===== config.mk =====
export PLATFORM = ihp-sg13g2
export DESIGN_NAME = any1_tlb_walker
export DESIGN_NICKNAME = d
export VERILOG_FILES = /design/src/rtl/any1_pkg.sv /design/src/rtl/any1_tlb_entry_fmt.sv /design/src/rtl/any1_tlb_walker.sv
export SDC_FILE = /design/constraint.sdc
export NUM_CORES = 1
export LEC_CHECK = 0
export BUFFER_PORTS_ARGS = -buffer_cell sg13g2_buf_2
export CAP_MARGIN = 25
export CORE_MARGIN = 20
export CORE_UTILIZATION = 51
export DETAILED_ROUTE_END_ITERATION = 7
export GPL_TIMING_DRIVEN = 1
export PLACE_DENSITY = 0.8
export SLEW_MARGIN = 20
export SYNTH_ARGS = -nofsm -noshare
export SYNTH_HDL_FRONTEND = slang
export SYNTH_HIERARCHICAL = 1
export SYNTH_SLANG_ARGS = --single-unit

===== constraint.sdc =====
create_clock -name clk_i -period 1.7 [get_ports clk_i]
set_input_delay 0.085 -clock clk_i [delete_from_list [all_inputs] [get_ports clk_i]]
set_output_delay 0.085 -clock clk_i [all_outputs]
set_load 0.1 [all_outputs]

===== src/rtl/any1_pkg.sv =====
// Shared types and constants for the ANY-1 TLB miss walker: FSM states,
// fault codes, PTE bit positions and TLB entry field layout.
package any1_pkg;

    typedef enum logic [2:0] {
        IDLE,
        BUS,
        CHECK,
        WRITE,
        DONE,
        FAULT,
        INVAL
    } state_e;

    localparam logic [1:0] FAULT_NONE = 2'd0;
    localparam logic [1:0] FAULT_PTE  = 2'd1;
    localparam logic [1:0] FAULT_BUS  = 2'd2;

    // PTE layout (source of the fill)
    localparam int PTE_V_BIT   = 52;
    localparam int PTE_G_BIT   = 55;
    localparam int PTE_ACR_LSB = 48;

    // TLB entry layout (destination of the fill)
    localparam int ENT_ASID_LSB = 56;
    localparam int ENT_G_BIT    = 55;
    localparam int ENT_ACR_LSB  = 48;
    localparam int ENT_TAG_LSB  = 32;

    // Virtual address split: index = vaddr[23:14], tag = vaddr[AWID-1:24]
    localparam int VPN_LSB = 14;
    localparam int TAG_LSB = 24;
    localparam int IDX_W   = 10;

endpackage


===== src/rtl/any1_tlb_entry_fmt.sv =====
// Combinational TLB entry builder: merges PTE, virtual tag and ASID into the
// 64-bit word written into the ANY-1 TLB. Also usable for software-fill checks.
module any1_tlb_entry_fmt
    import any1_pkg::*;
#(
    parameter int AWID = 32
) (
    input  logic [63:0]     pte_i,
    input  logic [AWID-1:0] vaddr_i,
    input  logic [7:0]      asid_i,
    output logic [63:0]     entry_o
);

    localparam int PPN_W = AWID - 14;
    localparam int TAG_W = AWID - TAG_LSB;

    always_comb begin
        // NOTE: assigning a full default first means no path leaves a bit
        // unassigned, so this block can never infer a latch.
        entry_o                         = '0;
        entry_o[ENT_ASID_LSB +: 8]      = asid_i;
        entry_o[ENT_G_BIT]              = pte_i[PTE_G_BIT];
        entry_o[ENT_ACR_LSB +: 4]       = pte_i[PTE_ACR_LSB +: 4];
        entry_o[ENT_TAG_LSB +: TAG_W]   = vaddr_i[AWID-1:TAG_LSB];
        entry_o[PPN_W-1:0]              = pte_i[PPN_W-1:0];
    end

    // PTE/vaddr bits that have no place in the entry
    logic unused_bits;
    assign unused_bits = ^{pte_i[63:56], pte_i[54:52], pte_i[47:PPN_W],
                           vaddr_i[TAG_LSB-1:0]};

endmodule


===== src/rtl/any1_tlb_walker.sv =====
// ANY-1 hardware TLB-miss walker: one PTE fetch over the bus, entry build,
// round-robin way write. Optional invalidate-all sweep: ANY1_TLBW_INVAL_EN.
module any1_tlb_walker
    import any1_pkg::*;
#(
    parameter int AWID    = 32,
    parameter int BUS_TMO = 255    // 1..255, fits the 8-bit timeout counter
) (
    input  logic            clk_i,
    input  logic            rst_ni,
    input  logic            miss_i,
    input  logic [AWID-1:0] miss_adr_i,
    input  logic [7:0]      asid_i,
    input  logic [AWID-1:0] ptbr_i,
    input  logic            inv_i,
    output logic            busy_o,
    output logic            done_o,
    output logic            fault_o,
    output logic [1:0]      fault_code_o,
    output logic            cyc_o,
    output logic            stb_o,
    output logic [AWID-1:0] adr_o,
    input  logic            ack_i,
    input  logic [63:0]     dat_i,
    output logic            tlben_o,
    output logic            wrtlb_o,
    output logic [11:0]     tlbadr_o,
    output logic [63:0]     tlbdat_o
);

    localparam int VPN_W = AWID - VPN_LSB;

    state_e           state_q, state_d;
    logic [VPN_W-1:0] vpn_q, vpn_d;
    logic [7:0]       asid_q, asid_d;
    logic [63:0]      pte_q, pte_d;
    logic [1:0]       way_q, way_d;
    logic [7:0]       tmo_q, tmo_d;
    logic             busy_q, busy_d;
    logic             done_q, done_d;
    logic             fault_q, fault_d;
    logic [1:0]       fault_code_q, fault_code_d;
    logic             cyc_q, cyc_d;
    logic [AWID-1:0]  adr_q, adr_d;
    logic             wr_q, wr_d;
    logic [11:0]      tlbadr_q, tlbadr_d;
    logic [63:0]      tlbdat_q, tlbdat_d;
    logic [63:0]      entry;

    any1_tlb_entry_fmt #(.AWID(AWID)) u_fmt (
        .pte_i   (pte_q),
        .vaddr_i ({vpn_q, {VPN_LSB{1'b0}}}),
        .asid_i  (asid_q),
        .entry_o (entry)
    );

    always_comb begin
        state_d      = state_q;
        vpn_d        = vpn_q;
        asid_d       = asid_q;
        pte_d        = pte_q;
        way_d        = way_q;
        tmo_d        = tmo_q;
        busy_d       = busy_q;
        done_d       = 1'b0;
        fault_d      = 1'b0;
        fault_code_d = fault_code_q;
        cyc_d        = cyc_q;
        adr_d        = adr_q;
        wr_d         = 1'b0;
        tlbadr_d     = tlbadr_q;
        tlbdat_d     = tlbdat_q;

        case (state_q)
            IDLE: begin
                if (miss_i) begin
                    vpn_d        = miss_adr_i[AWID-1:VPN_LSB];
                    asid_d       = asid_i;
                    adr_d        = ptbr_i + AWID'({miss_adr_i[AWID-1:VPN_LSB], 3'b000});
                    cyc_d        = 1'b1;
                    busy_d       = 1'b1;
                    tmo_d        = '0;
                    fault_code_d = FAULT_NONE;
                    state_d      = BUS;
                end
`ifdef ANY1_TLBW_INVAL_EN
                else if (inv_i) begin
                    tlbadr_d = '0;
                    tlbdat_d = '0;
                    wr_d     = 1'b1;
                    busy_d   = 1'b1;
                    state_d  = INVAL;
                end
`endif
            end
            BUS: begin
                tmo_d = tmo_q + 8'd1;
                // ack wins over a timeout expiring on the same edge
                if (ack_i) begin
                    pte_d   = dat_i;
                    cyc_d   = 1'b0;
                    state_d = CHECK;
                end else if (tmo_d == 8'(BUS_TMO)) begin
                    cyc_d        = 1'b0;
                    busy_d       = 1'b0;
                    fault_d      = 1'b1;
                    fault_code_d = FAULT_BUS;
                    state_d      = FAULT;
                end
            end
            CHECK: begin
                if (!pte_q[PTE_V_BIT]) begin
                    busy_d       = 1'b0;
                    fault_d      = 1'b1;
                    fault_code_d = FAULT_PTE;
                    state_d      = FAULT;
                end else begin
                    tlbadr_d = {way_q, vpn_q[IDX_W-1:0]};
                    tlbdat_d = entry;
                    wr_d     = 1'b1;
                    state_d  = WRITE;
                end
            end
            WRITE: begin
                way_d   = way_q + 2'd1;
                busy_d  = 1'b0;
                done_d  = 1'b1;
                state_d = DONE;
            end
            DONE:  state_d = IDLE;
            FAULT: state_d = IDLE;
`ifdef ANY1_TLBW_INVAL_EN
            INVAL: begin
                if (tlbadr_q == 12'hFFF) begin
                    way_d   = '0;
                    busy_d  = 1'b0;
                    done_d  = 1'b1;
                    state_d = DONE;
                end else begin
                    tlbadr_d = tlbadr_q + 12'd1;
                    wr_d     = 1'b1;
                end
            end
`endif
            default: state_d = IDLE;
        endcase
    end

    always_ff @(posedge clk_i) begin
        // NOTE: reset is synchronous and clears every register, data holders
        // included, so all outputs read zero right after the reset edge.
        if (!rst_ni) begin
            state_q      <= IDLE;
            vpn_q        <= '0;
            asid_q       <= '0;
            pte_q        <= '0;
            way_q        <= '0;
            tmo_q        <= '0;
            busy_q       <= 1'b0;
            done_q       <= 1'b0;
            fault_q      <= 1'b0;
            fault_code_q <= FAULT_NONE;
            cyc_q        <= 1'b0;
            adr_q        <= '0;
            wr_q         <= 1'b0;
            tlbadr_q     <= '0;
            tlbdat_q     <= '0;
        end else begin
            // NOTE: non-blocking updates let every flop sample the pre-edge
            // value of every other flop, independent of statement order.
            state_q      <= state_d;
            vpn_q        <= vpn_d;
            asid_q       <= asid_d;
            pte_q        <= pte_d;
            way_q        <= way_d;
            tmo_q        <= tmo_d;
            busy_q       <= busy_d;
            done_q       <= done_d;
            fault_q      <= fault_d;
            fault_code_q <= fault_code_d;
            cyc_q        <= cyc_d;
            adr_q        <= adr_d;
            wr_q         <= wr_d;
            tlbadr_q     <= tlbadr_d;
            tlbdat_q     <= tlbdat_d;
        end
    end

    assign busy_o       = busy_q;
    assign done_o       = done_q;
    assign fault_o      = fault_q;
    assign fault_code_o = fault_code_q;
    assign cyc_o        = cyc_q;
    assign stb_o        = cyc_q;
    assign adr_o        = adr_q;
    assign tlben_o      = wr_q;
    assign wrtlb_o      = wr_q;
    assign tlbadr_o     = tlbadr_q;
    assign tlbdat_o     = tlbdat_q;

    logic unused_in;
`ifdef ANY1_TLBW_INVAL_EN
    assign unused_in = ^miss_adr_i[VPN_LSB-1:0];
`else
    assign unused_in = ^{miss_adr_i[VPN_LSB-1:0], inv_i};
`endif

endmodule


## Yosys cells after proc, flatten, opt, wreduce, memory -nomap -nowiden

Cells that the tools add are included.

| word-level totals | value |
|---|---|
| register bits | 185 |
| input bits | 141 |
| logic and storage cells | 65 |

| operators by class | value |
|---|---|
| $add $sub $neg | 3 |
| equal/unequal tests | 9 |
| multiplexer cells | 25 |
| reduce and logical (&&, ||, !) cells | 13 |

Operators with widths:

| operator | count |
|---|---|
| 32-bit by 21-bit adder with 32-bit output | 1 |
| 8-bit case mux with 2 select lines | 1 |
| 3-bit two-way mux | 4 |
| 3-bit case mux with 4 select lines | 1 |
| 2-bit AND reduction | 6 |
| 1-bit two-way mux | 10 |
| 5-bit AND reduction | 2 |
| 8-bit by 1-bit adder with 8-bit output, second input constant | 1 |
| 8-bit equality test, second input constant | 1 |
| 2-bit two-way mux | 4 |
| 8-bit two-way mux | 1 |
| 2-bit inequality test, second input constant | 4 |
| 3-bit by 2-bit equality test with 1-bit output, second input constant | 2 |
| 2-bit case mux with 3 select lines | 1 |
| 1-bit case mux with 2 select lines | 2 |
| 1-bit case mux with 4 select lines | 1 |
| 4-bit nonzero test | 1 |
| 3-bit by 1-bit equality test with 1-bit output, second input constant | 1 |
| 3-bit zero test | 1 |
| 3-bit inequality test, second input constant | 1 |
| 3-bit AND reduction | 1 |
| 3-bit nonzero test | 1 |
| 2-bit by 1-bit adder with 2-bit output, second input constant | 1 |
| 2-bit nonzero test | 1 |

## Longest topological paths before layout

Gate-level depths: netlist (run 1).

| logic depth | value |
|---|---|
| depth after elaboration | 5 |
| gate-level depth with buffers | 12 |
| gate-level depth less buffers | 8 |

## Cells and area by module

Netlist (run 1), hierarchy kept.

By module, submodules not included:

| module | instances | cells each | area an instance (sq um) |
|---|---|---|---|
| any1_tlb_walker | 1 | 1,096 | 19,415.6 |
| any1_tlb_entry_fmt | 1 | 65 | 471.7 |

## Worst setup path after synthesis (run 1)

OpenSTA, ideal clock, no wires.

| timing | value |
|---|---|
| path type | input-to-reg |
| start point | input port miss_adr_i[15] |
| end point | register adr_q[31], in the netlist adr_o[31] |
| arrival time | 1.439 ns |
| required time | 1.580 ns |
| path slack | 0.141 ns |
| stages | 12 |
| buffers on the path | 4 |
| cells stage by stage | or2_1 -> a221oi_1 -> o21ai_1 -> buf_8 -> a221oi_1 -> buf_4 -> o21ai_1 -> buf_2 -> o21ai_1 -> buf_4 -> or3_1 -> and4_1 |

| on the way | value |
|---|---|
| longest elaborated chain between the ends | 1 |

Ends and longest elaborated chain:

| element | line | text |
|---|---|---|
| start, declared | any1_tlb_walker.sv:12 | `input logic [AWID-1:0] miss_adr_i,` |
| 32-bit by 21-bit adder with 32-bit output | any1_tlb_walker.sv:79 | `adr_d = ptbr_i + AWID'({miss_adr_i[AWID-1:VPN_LSB], 3'b000});` |
| end signal, assigned | any1_tlb_walker.sv:182 | `adr_q <= adr_d;` |
| end, declared | any1_tlb_walker.sv:44 | `logic [AWID-1:0] adr_q, adr_d;` |

Every way passes these cells.
A chain may end at the register's enable or synchronous reset.

## Worst setup path in the final report (run 1)

| timing | value |
|---|---|
| start point | input port ptbr_i[3] |
| end point | register adr_q[31], in the netlist adr_o[31] |

| on the way | value |
|---|---|
| longest elaborated chain between the ends | 1 |

Ends and longest elaborated chain:

| element | line | text |
|---|---|---|
| start, declared | any1_tlb_walker.sv:14 | `input logic [AWID-1:0] ptbr_i,` |
| 32-bit by 21-bit adder with 32-bit output | any1_tlb_walker.sv:79 |  |

Every way passes these cells.

==> results of run 1 <==
-- worst register-to-register path, stage by stage (launching register included) --
cell      delay (ns)
dfrbpq_1        0.23
inv_1           0.07
nor2_1          0.11
nand3b_1        0.15
buf_1           0.20
buf_1           0.24
mux2_1          0.18
and2_1          0.09
-- power groups by stage --
stage | clock network, W | registers [W] | logic [W]
detailed placement | 0 | 0.00597 | 0.00103
CTS | 0.00424 | 0.00592 | 0.00114
global route | 0.00443 | 0.00593 | 0.00126
global placement | 0 | 0.00597 | 0.00101
floorplan | 0 | 0.00623 | 0.000530
finish | 0.00419 | 0.00593 | 0.00116
-- final timing paths --
check	startpoint	end	slack, ns	cells after the start
hold reg to reg	vpn_q[14]	vpn_q[14]	0.30	2
hold / removal	ptbr_i[15]	adr_o[15]	0.06	4
setup reg to reg	state_q[1]	tlbadr_o[0]	0.31	7
setup / recovery	ptbr_i[3]	adr_o[31]	0.04	12
-- through the flow --
stage                     hold WS [ns]  instance area, um2  setup WS (ns)  cells  power (W)
after CTS                       0.0339               22300         0.0323   1476     0.0113
after global routing            0.0607               22300        0.00429   1479     0.0116
after detailed placement         0.261               19600         0.0243   1345    0.00701
final                           0.0569               22300         0.0370   1479     0.0113
after global placement           0.257               19600         0.0531   1345    0.00698
after floorplan                  0.186               18300          0.141   1193    0.00676
-- metal layers --
layer / vias to the layer above / wire (um) / track usage [%]
Metal1: 4149 / - / -
Metal2: 3376 / 19600 / 25.0
Metal3: 224 / 15400 / 14.9
Metal4: 2 / 1540 / 0.551
Metal5: - / 6 / 0
-- flip-flops by register name (all words and copies together) (netlist names) --
signal / flops
asid_q: 8
tmo_q: 8
way_q: 2
adr_o: 32
pte_q: 24
fault_o: 1
fault_code_o: 2
cyc_o: 1
tlben_o: 1
busy_o: 1
state_q: 3
tlbdat_o: 64
tlbadr_o: 12
done_o: 1
vpn_q: 18
-- area by class of cell --
class                   count  area (um2)
inverters                  16        87.1
repair buffers            372        3700
fillers                  1493        9920
clock buffers              49        1500
tie cells                 203        1470
flip-flops and latches    178        8720
clock inverters            14        76.2
multi-input cells         647        6760
-- cell usage in the layout (no fill, tap or decap), types with 3 or more instances in the layout --
cell type and count:
a21o_1 13, a21oi_1 82, a221oi_1 10, a22oi_1 9, and2_1 89, and3_1 4
and4_1 6, buf_1 100, buf_16 16, buf_2 201, buf_8 34, dfrbpq_1 178
dlygate4sd2_1 6, dlygate4sd3_1 62, inv_1 30, mux2_1 76, nand2_1 124, nand2b_1 11
nand3_1 42, nand3b_1 4, nand4_1 7, nor2_1 52, nor2b_1 4, nor3_1 11
o21ai_1 35, or2_1 4, or2_2 4, or3_1 6, or4_1 3, tiehi 178
tielo 25, xnor2_1 24, xor2_1 17
-- what timing repair did --
action | in CTS | in global routing
setup buffers | 0 | 9
endpoints found under the setup margin | 0 | 8
gates resized for setup | 0 | 11
hold endpoints to repair | 65 | 0
hold buffers | 68 | 0
==> run_results.csv, run 1 <==
group,metric,value,unit
run_status,status,"complete, but fails checks",
run_status,violations,"fanout limit",
timing,fin_setup_tns,0,ns
critical_path,slowest_delay,0.36,ns
power,irDropWorstVdd,9.83,mV
timing,fin_crit_sh,97.8,%
power,intPower,0.00908,W
die,row_count,47,
place,port_buffers,202,
critical_path,path_buf_inv,4,
power,power.density,505,nW/um2
detailed_routing,avgViaCountPerCell,5.24,
clocking,clkSinkCount,178,
critical_path,worstSetupEndpointType,"flip-flop",
detailed_routing,first_pass_iters,4,
die,initial_utilization,52.3,%
place,hpwl,26300,um
die,die_area,49200,um2
critical_path,crit_top_cell,"a221oi_1",
synthesis,yosysWarnings,4,
place,gp_congestion,0.551,
critical_path,cp_max_fo,7,
clocking,clockBufferDepth,3,
timing,relSlewSlack,88.8,%
hold_path,hold_path_class,"input port to flip-flop",
final_layout,area_growth,32.5,%
power,comb_power_share,10.3,%
global_route,grt_pass1_wl,55400,um
die,core_area,32200,um2
synthesis,syn_inst,992,
power,swShare,19.5,%
power,switchingPower,0.00220,W
timing,drv_slew,0,
final_layout,antenna_cells,0,
critical_path,critPathLaunchType,"input port",
timing,skew,0.0172,ns
final_layout,final_util,69.2,%
timing,fmax,601,MHz
critical_path,cp_cell_sequence,"dlygate4sd3_1, buf_2, and2_2, a221oi_1, o21ai_1, a221oi_1, buf_2, a221oi_1, o21ai_1, buf_4, or3_1, and4_1",
detailed_routing,vias,7751,
global_route,grt_use_total,9.82,%
global_route,grt_overflow,0,
power,p_clk_share,37.2,%
clocking,tritoncts,"built",
die,fp.dieH,222,um
critical_path,critPathTopFamily,"buffers and inverters",
timing,drv_fanout,1,
flow_run,maxCapViolCount,0,
clocking,clk_latency,0.37,ns
clocking,clk_pin_slew_worst_paths,0.03,ns
die,ios,258,
clocking,root_buffer,"buf_8",
die,die_w,222,um
detailed_routing,wire_per_inst,24.7,um
timing,final.min_clock_period,1.66,ns
critical_path,arrival,1.91,ns
critical_path,crit_type,"input port to flip-flop",
timing,setup_viol,0,
detailed_routing,routed_wl,36500,um
power,seq_power_share,52.5,%
detailed_routing,ant_nets,0,
global_route,first_global_vias,7983,
clocking,cts_htree_levels,5,
detailed_routing,drtIter0Drc,391,
synthesis,synthesis.area,16800,um2
critical_path,cp_slowest_cell,"dlygate4sd3_1",
timing,worst_pin_slew,0.281,ns
final_layout,fin_nets,1608,
detailed_routing,drc,0,
critical_path,required,1.95,ns
final_layout,drive_gt1_share,17.9,%
die,nWellTaps,0,
timing,hold_viol_final,0,
global_route,antenna_found_initial,0,
global_route,grt_max_degree,17,
timing,rsz0062_at_grt,"false",
power,p_leak,781,nW
synthesis,avgSynthCellArea,17.0,um2
clocking,numCtsBuffers,49,
Note: power is estimated with default switching activity, not from simulation.
==> run 2, diff against run 1 <==
--- a/config.mk
+++ b/config.mk
@@ -6,12 +6,11 @@
 export NUM_CORES = 1
 export LEC_CHECK = 0
 export BUFFER_PORTS_ARGS = -buffer_cell sg13g2_buf_2
-export CAP_MARGIN = 25
 export CORE_MARGIN = 20
-export CORE_UTILIZATION = 51
+export CORE_UTILIZATION = 60
 export DETAILED_ROUTE_END_ITERATION = 7
 export GPL_TIMING_DRIVEN = 1
-export PLACE_DENSITY = 0.8
+export PLACE_DENSITY = 0.89
 export SLEW_MARGIN = 20
 export SYNTH_ARGS = -nofsm -noshare
 export SYNTH_HDL_FRONTEND = slang
==> constraint.sdc (replaced) <==
create_clock -name clk_i -period 2 [get_ports clk_i]
set_input_delay 0.1 -clock clk_i [delete_from_list [all_inputs] [get_ports clk_i]]
set_output_delay 0.1 -clock clk_i [all_outputs]
set_load 0.1 [all_outputs]
==> run 2 against run 1 <==
  * The flow still finishes with violations (fanout limit)
  * Sequential power is 15% lower
  * Highest routed layer unchanged
  * Worst setup slack better by 0.13 ns
  * Sequential share of layout area rose by 0.30 points
  * Combinational power is 15% lower
  * Largest power group unchanged
  * First-iteration DRC count up 38%
  * Via count rose by 3.3%
  * Critical path depth did not move
  * Global-route usage grew 1.9 points
  * Clock skew decreased by 0.0062 ns
  * Register-to-register slack better by 0.13 ns
  * Cell area fell by 0.76%
==> run_results.csv, run 2 (synthesis gave the netlist of run 1 again) <==
group,metric,value,unit
timing,skew,0.0110,ns
detailed_routing,dr_wl_metal4,2150,um
critical_path,critPathLaunchType,"input port",
timing,fin_crit_sh,91.7,%
power,intPower,0.00772,W
critical_path,path_buf_inv,4,
critical_path,arrival,2.09,ns
timing,rsz0062_at_grt,"false",
critical_path,crit_type,"input port to flip-flop",
detailed_routing,first_pass_iters,4,
power,p_clk_share,37.2,%
final_layout,final_common_cell,"buf_2",
critical_path,critPathTopFamily,"buffers and inverters",
global_route,grt_max_degree,17,
detailed_routing,ant_nets,0,
detailed_routing,route.metal3.wl,15100,um
detailed_routing,top_layer_used,"Metal5",
power,p_leak,503,nW
detailed_routing,vias,8010,
power,comb_power_share,10.3,%
final_layout,area_growth,31.5,%
final_layout,final_cell_mix,"210 x buf_2, 178 x dfrbpq_1, 178 x tiehi",
clocking,cts-resized-gates,0,
timing,relSlewSlack,82.4,%
final_layout,largest_register_ffs,64,
timing,hold_viol_final,0,
die,die_w,208,um
timing,drv_slew,0,
clocking,root_buffer,"buf_8",
detailed_routing,wl_metal2,20900,um
timing,drv_fanout,1,
detailed_routing,wire_per_inst,26.2,um
power,swShare,19.7,%
place,hpwl,26400,um
global_route,grt_use_total,11.7,%
die,ios,258,
global_route,antenna_found_initial,0,
power,seq_power_share,52.5,%
clocking,clk_latency,0.38,ns
hold_path,hold_path_class,"input port to flip-flop",
detailed_routing,avgViaCountPerCell,5.49,
flow_run,maxCapViolCount,0,
run_status,status,"complete, but fails checks",
final_layout,final_util,81.6,%
final_layout,final-seq-area,8720,um2
global_route,first_global_vias,7891,
die,fp.dieH,208,um
clocking,numCtsBuffers,49,
detailed_routing,drtIter0Drc,541,
power,irDropWorstVdd,4.33,mV
critical_path,cp_slowest_cell,"dlygate4sd3_1",
place,gp_congestion,0.573,
global_route,grt_overflow,0,
die,core_area,27200,um2
timing,setup_viol,0,
timing,fin_setup_tns,0,ns
critical_path,cp_cell_sequence,"dlygate4sd3_1, buf_2, or2_1, a221oi_1, o21ai_1, a221oi_1, buf_2, a221oi_1, o21ai_1, buf_1, or3_1, and4_1",
final_layout,fill_cells,937,
detailed_routing,drc,0,
die,die_area,43100,um2
final_layout,fin_nets,1587,
die,nWellTaps,0,
critical_path,required,2.25,ns
place,port_buffers,202,
critical_path,worstSetupEndpointType,"flip-flop",
clocking,clockBufferDepth,3,
timing,fmax,545,MHz
timing,worst_pin_slew,0.441,ns
final_layout,multiInputGateArea,6750,um2
die,row_count,43,
timing,final.min_clock_period,1.83,ns
final_layout,antenna_cells,0,
detailed_routing,routed_wl,38200,um
global_route,grt_pass1_wl,56700,um
clocking,tritoncts,"built",
die,initial_utilization,62.0,%
run_status,violations,"fanout limit",
clocking,clk_pin_slew_worst_paths,0.03,ns
final_layout,drive_gt1_share,18.7,%
critical_path,crit_top_cell,"a221oi_1",
power,power.density,434,nW/um2
critical_path,slowest_delay,0.36,ns
clocking,cts_htree_levels,5,
clocking,clkSinkCount,178,
critical_path,cp_max_fo,8,
power,switchingPower,0.00189,W
## run 2: worst reg2reg max path, delay by kind of cell, from the launching register on
family,cells,stage delay (ns)
AND/OR/NAND/NOR,5,0.81
AO/OA/AOI/OAI,3,0.40
flip-flops,1,0.21
## run 2: timing repair
item,4_1_cts,5_1_grt
setup buffers,0,1
hold buffers,65,0
endpoints found under the setup margin,0,4
endpoints found under the hold margin,64,0
## run 2: metrics by stage
stage / cells / worst slack [ns] / total power [W] / hold slack, ns / instance area [um2]
after floorplan: 1193 / 0.426 / 0.00575 / 0.201 / 18300
after global placement: 1329 / 0.180 / 0.00592 / 0.271 / 19500
after detailed placement: 1329 / 0.0955 / 0.00595 / 0.274 / 19500
after CTS: 1457 / 0.107 / 0.00956 / 0.00296 / 22100
after global routing: 1458 / 0.0247 / 0.00986 / 0.0124 / 22100
final: 1458 / 0.166 / 0.00961 / 0.0192 / 22100
## run 2: worst paths after layout
path / slack, ns / from / end / depth (start not counted)
worst max-delay path: 0.17 / miss_adr_i[15] / adr_o[31] / 12
worst min-delay path: 0.02 / ptbr_i[27] / adr_o[27] / 4
worst max register to register: 0.44 / tmo_q[1] / fault_code_o[1] / 8
worst min register to register: 0.30 / pte_q[15] / pte_q[15] / 2
## run 2: area by class of cell
type	count	area share [%]
timing repair buffer	351	16.0
sequential	178	39.4
inverter	16	0.393
clock buffer	49	6.79
multi-input combinational	647	30.5
tie	203	6.65
clock inverter	14	0.344
## run 2: per-layer routing
metal	vias to the layer above	global-route usage, %
Metal1	4104	-
Metal2	3622	31.4
Metal3	276	16.4
Metal4	8	0.729
Metal5	-	0
## run 2: power by group through the flow
stage | sequential, W | combinational, W | clock [W]
after detailed placement | 0.00508 | 0.000869 | 0
after floorplan | 0.00530 | 0.000451 | 0
final | 0.00504 | 0.000988 | 0.00358
after global placement | 0.00507 | 0.000850 | 0
after CTS | 0.00504 | 0.000954 | 0.00357
after global routing | 0.00505 | 0.00106 | 0.00375
==> run 3, diff against run 2 <==
--- a/config.mk
+++ b/config.mk
@@ -7,12 +7,12 @@
 export LEC_CHECK = 0
 export BUFFER_PORTS_ARGS = -buffer_cell sg13g2_buf_2
 export CORE_MARGIN = 20
-export CORE_UTILIZATION = 60
+export CORE_UTILIZATION = 57
 export DETAILED_ROUTE_END_ITERATION = 7
 export GPL_TIMING_DRIVEN = 1
-export PLACE_DENSITY = 0.89
+export PLACE_DENSITY = 0.9
+export RECOVER_POWER = 50
 export SLEW_MARGIN = 20
 export SYNTH_ARGS = -nofsm -noshare
 export SYNTH_HDL_FRONTEND = slang
-export SYNTH_HIERARCHICAL = 1
 export SYNTH_SLANG_ARGS = --single-unit
==> run 3 against run 2 <==
  * The flow still finishes with violations (fanout limit)
  * Non-clock buffer count decreased by 42
  * Cell area fell by 12%
  * Largest cell class unchanged
  * First-iteration DRC count increased by 8.1%
  * Register-to-register slack got worse by 0.12 ns
  * Synthesized cell count decreased by 17%
  * Die area shrank 8.4%
  * Final cell count is 12% lower
  * Global-route usage up 0.31 points
==> run_results.csv, run 3 <==
group,metric,value,unit
power,irDropWorstVdd,11.4,mV
global_route,grt_use_total,12.0,%
synthesis,yosysWarnings,1,
timing,setup_viol,0,
power,intPower,0.00702,W
critical_path,required,2.24,ns
global_route,use_metal3,16.7,%
final_layout,final_cells,1282,
synthesis,ys.flop_type,"dfrbpq_1",
power,p_leak,482,nW
global_route,antenna_found_initial,0,
synthesis,synth_cell_types,34,
place,hpwl,23400,um
timing,relSlewSlack,81.4,%
critical_path,crit_type,"input port to flip-flop",
die,ios,258,
place,port_buffers,177,
timing,fmax,530,MHz
final_layout,drive_gt1_share,10.8,%
final_layout,area_growth,35.2,%
detailed_routing,drc,0,
critical_path,worstSetupEndpointType,"flip-flop",
global_route,grt_pass1_wl,53000,um
detailed_routing,drtIter0Drc,585,
global_route,grt_max_degree,17,
clocking,clkSinkCount,153,
final_layout,final_common_cell,"buf_1",
clocking,root_buffer,"buf_8",
hold_path,hold_path_class,"input port to flip-flop",
clocking,clk_latency,0.38,ns
synthesis,synth_common_cells,"153 x dfrbpq_1, 102 x nand2_1, 89 x and2_1",
timing,fin_crit_sh,94.4,%
timing,worst_pin_slew,0.466,ns
timing,hold_viol_final,0,
die,nWellTaps,0,
place,dp.cells,1160,
die,core_area,24500,um2
final_layout,antenna_cells,0,
power,swShare,21.1,%
detailed_routing,vias,7149,
detailed_routing,routed_wl,35700,um
critical_path,critPathLaunchType,"input port",
die,row_count,41,
timing,final.min_clock_period,1.89,ns
synthesis,synth.area.top_cells,"dfrbpq_1 52%, mux2_1 9.5%, and2_1 5.6%, nand2_1 5.2%, a21oi_1 4.4%",
detailed_routing,wire_per_inst,27.8,um
synthesis,avgSynthCellArea,17.4,um2
run_status,status,"complete, but fails checks",
final_layout,largest_register_ffs,39,
flow_run,maxCapViolCount,0,
global_route,first_global_vias,7202,
clocking,tritoncts,"built",
power,seq_power_share,49.1,%
run_status,violations,"fanout limit",
die,die_w,199,um
final_layout,final_cell_mix,"157 x buf_1, 153 x dfrbpq_1, 153 x tiehi",
hold_path,min_path_cells,3,
hold_path,hold_end,"pte_q[51]",
global_route,use_metal2,32.2,%
clocking,clockBufferDepth,3,
synthesis,yosys.area.top_type,"dfrbpq_1",
critical_path,timing.rr.start,"state_q[1]",
global_route,grt_overflow,0,
timing,drv_fanout,1,
synthesis,synthMostInstantiatedCell,"dfrbpq_1",
timing,rsz0062_at_grt,"false",
critical_path,arrival,2.13,ns
timing,drv_slew,0,
power,p_clk_share,39.1,%
detailed_routing,ant_nets,0,
die,die_area,39500,um2
synthesis,syn_inst,824,
power,comb_power_share,11.8,%
hold_path,min_from,"dat_i[51]",
synthesis,ys_seq_area_share,52.3,%
synthesis,synthesis.area,14300,um2
global_route,grt_busiest_layer,"Metal2",
power,report.power.total,0.00890,W
timing,fin_setup_tns,0,ns
synthesis,synth_seq_cells,153,
clocking,numCtsBuffers,49,
critical_path,reg2reg_depth,7,
timing,skew,0.0113,ns
die,fp.dieH,199,um
clocking,clk_pin_slew_worst_paths,0.03,ns
global_route,grt_util_metal4,0.999,%
critical_path,r2r-end,"adr_o[9]",
power,switchingPower,0.00188,W
power,power.density,459,nW/um2
detailed_routing,first_pass_iters,4,
final_layout,fin_nets,1418,
critical_path,reg2reg_slack,0.32,ns
critical_path,cp_max_fo,7,
die,initial_utilization,58.4,%
timing,holdWs,0.0308,ns
place,gp_congestion,0.567,
clocking,cts_htree_levels,5,
synthesis,yosysTopAreaCellShare,52.3,%
detailed_routing,avgViaCountPerCell,5.58,
[run 3: critical path, cell delays in order]
cell           delay (ns)
dlygate4sd3_1        0.34
buf_2                0.11
a22oi_1              0.12
o21ai_1              0.13
nand3_1              0.16
a221oi_1             0.18
buf_2                0.13
a21oi_2              0.05
and4_1               0.10
a221oi_1             0.13
buf_1                0.16
nand3_1              0.18
xor2_1               0.14
a21oi_1              0.09
[run 3: worst max path at each step]
stage	start	end	slack (ns)	cells after the start
after floorplan	miss_adr_i[15]	adr_o[29]	0.39	13
after global placement	miss_adr_i[15]	adr_o[29]	0.12	12
after detailed placement	miss_adr_i[15]	adr_o[29]	0.09	12
after CTS	miss_adr_i[15]	adr_o[29]	0.10	13
after global routing	miss_adr_i[15]	adr_o[26]	0.01	14
final	miss_adr_i[15]	adr_o[23]	0.11	14
[run 3: power by group through the flow]
stage          Sequential, W  Combinational, W  Clock, W
2_1_floorplan        0.00462          0.000507         0
3_3_place_gp         0.00440          0.000925         0
3_5_place_dp         0.00440          0.000942         0
4_1_cts              0.00437           0.00103   0.00346
5_1_grt              0.00438           0.00112   0.00364
6_report             0.00437           0.00105   0.00348
[run 3: metrics by stage]
step           instance area, um2  worst slack (ns)  utilization [%]
4_1_cts                     19500             0.103             79.5
6_report                    19400             0.112             79.0
3_5_place_dp                17000            0.0884             69.1
3_3_place_gp                17000             0.121             69.1
2_1_floorplan               15600             0.388                -
5_1_grt                     19400            0.0140             79.0
[run 3: cell families (layout without fill, tap and decap cells)]
| logic type | Yosys count | count (layout) | share of synthesized area, % |
|---|---|---|---|
| AO/OA/AOI/OAI | 124 | 124 | 8.42 |
| XOR/XNOR | 49 | 49 | 4.96 |
| buffers and inverters | 94 | 376 | 5.68 |
| flip-flops | 153 | 153 | 52.3 |
| multiplexers | 75 | 75 | 9.49 |
| other | 2 | 178 | 0.101 |
| AND/OR/NAND/NOR | 327 | 327 | 19.1 |
[run 3: timing repair]
| item | CTS | global route |
|---|---|---|
| gates resized for setup | 0 | 1 |
| endpoints found under the hold margin | 60 | 3 |
| hold buffers | 62 | 3 |
| setup endpoints to repair | 0 | 7 |
| setup buffers | 0 | 1 |
[run 3: area by class of cell]
class	count	area, um2
timing repair buffer	309	2990
inverter	11	59.9
fill	930	5150
tie	178	1290
clock buffer	49	1500
sequential	153	7500
multi-input combinational	575	6020
clock inverter	7	38.1
[run 3: per-layer routing]
layer / part of all wire [%] / wire length [um]
Metal5: 0 / 0
Metal4: 6.2 / 2190
Metal3: 40 / 14400
Metal2: 53 / 19100
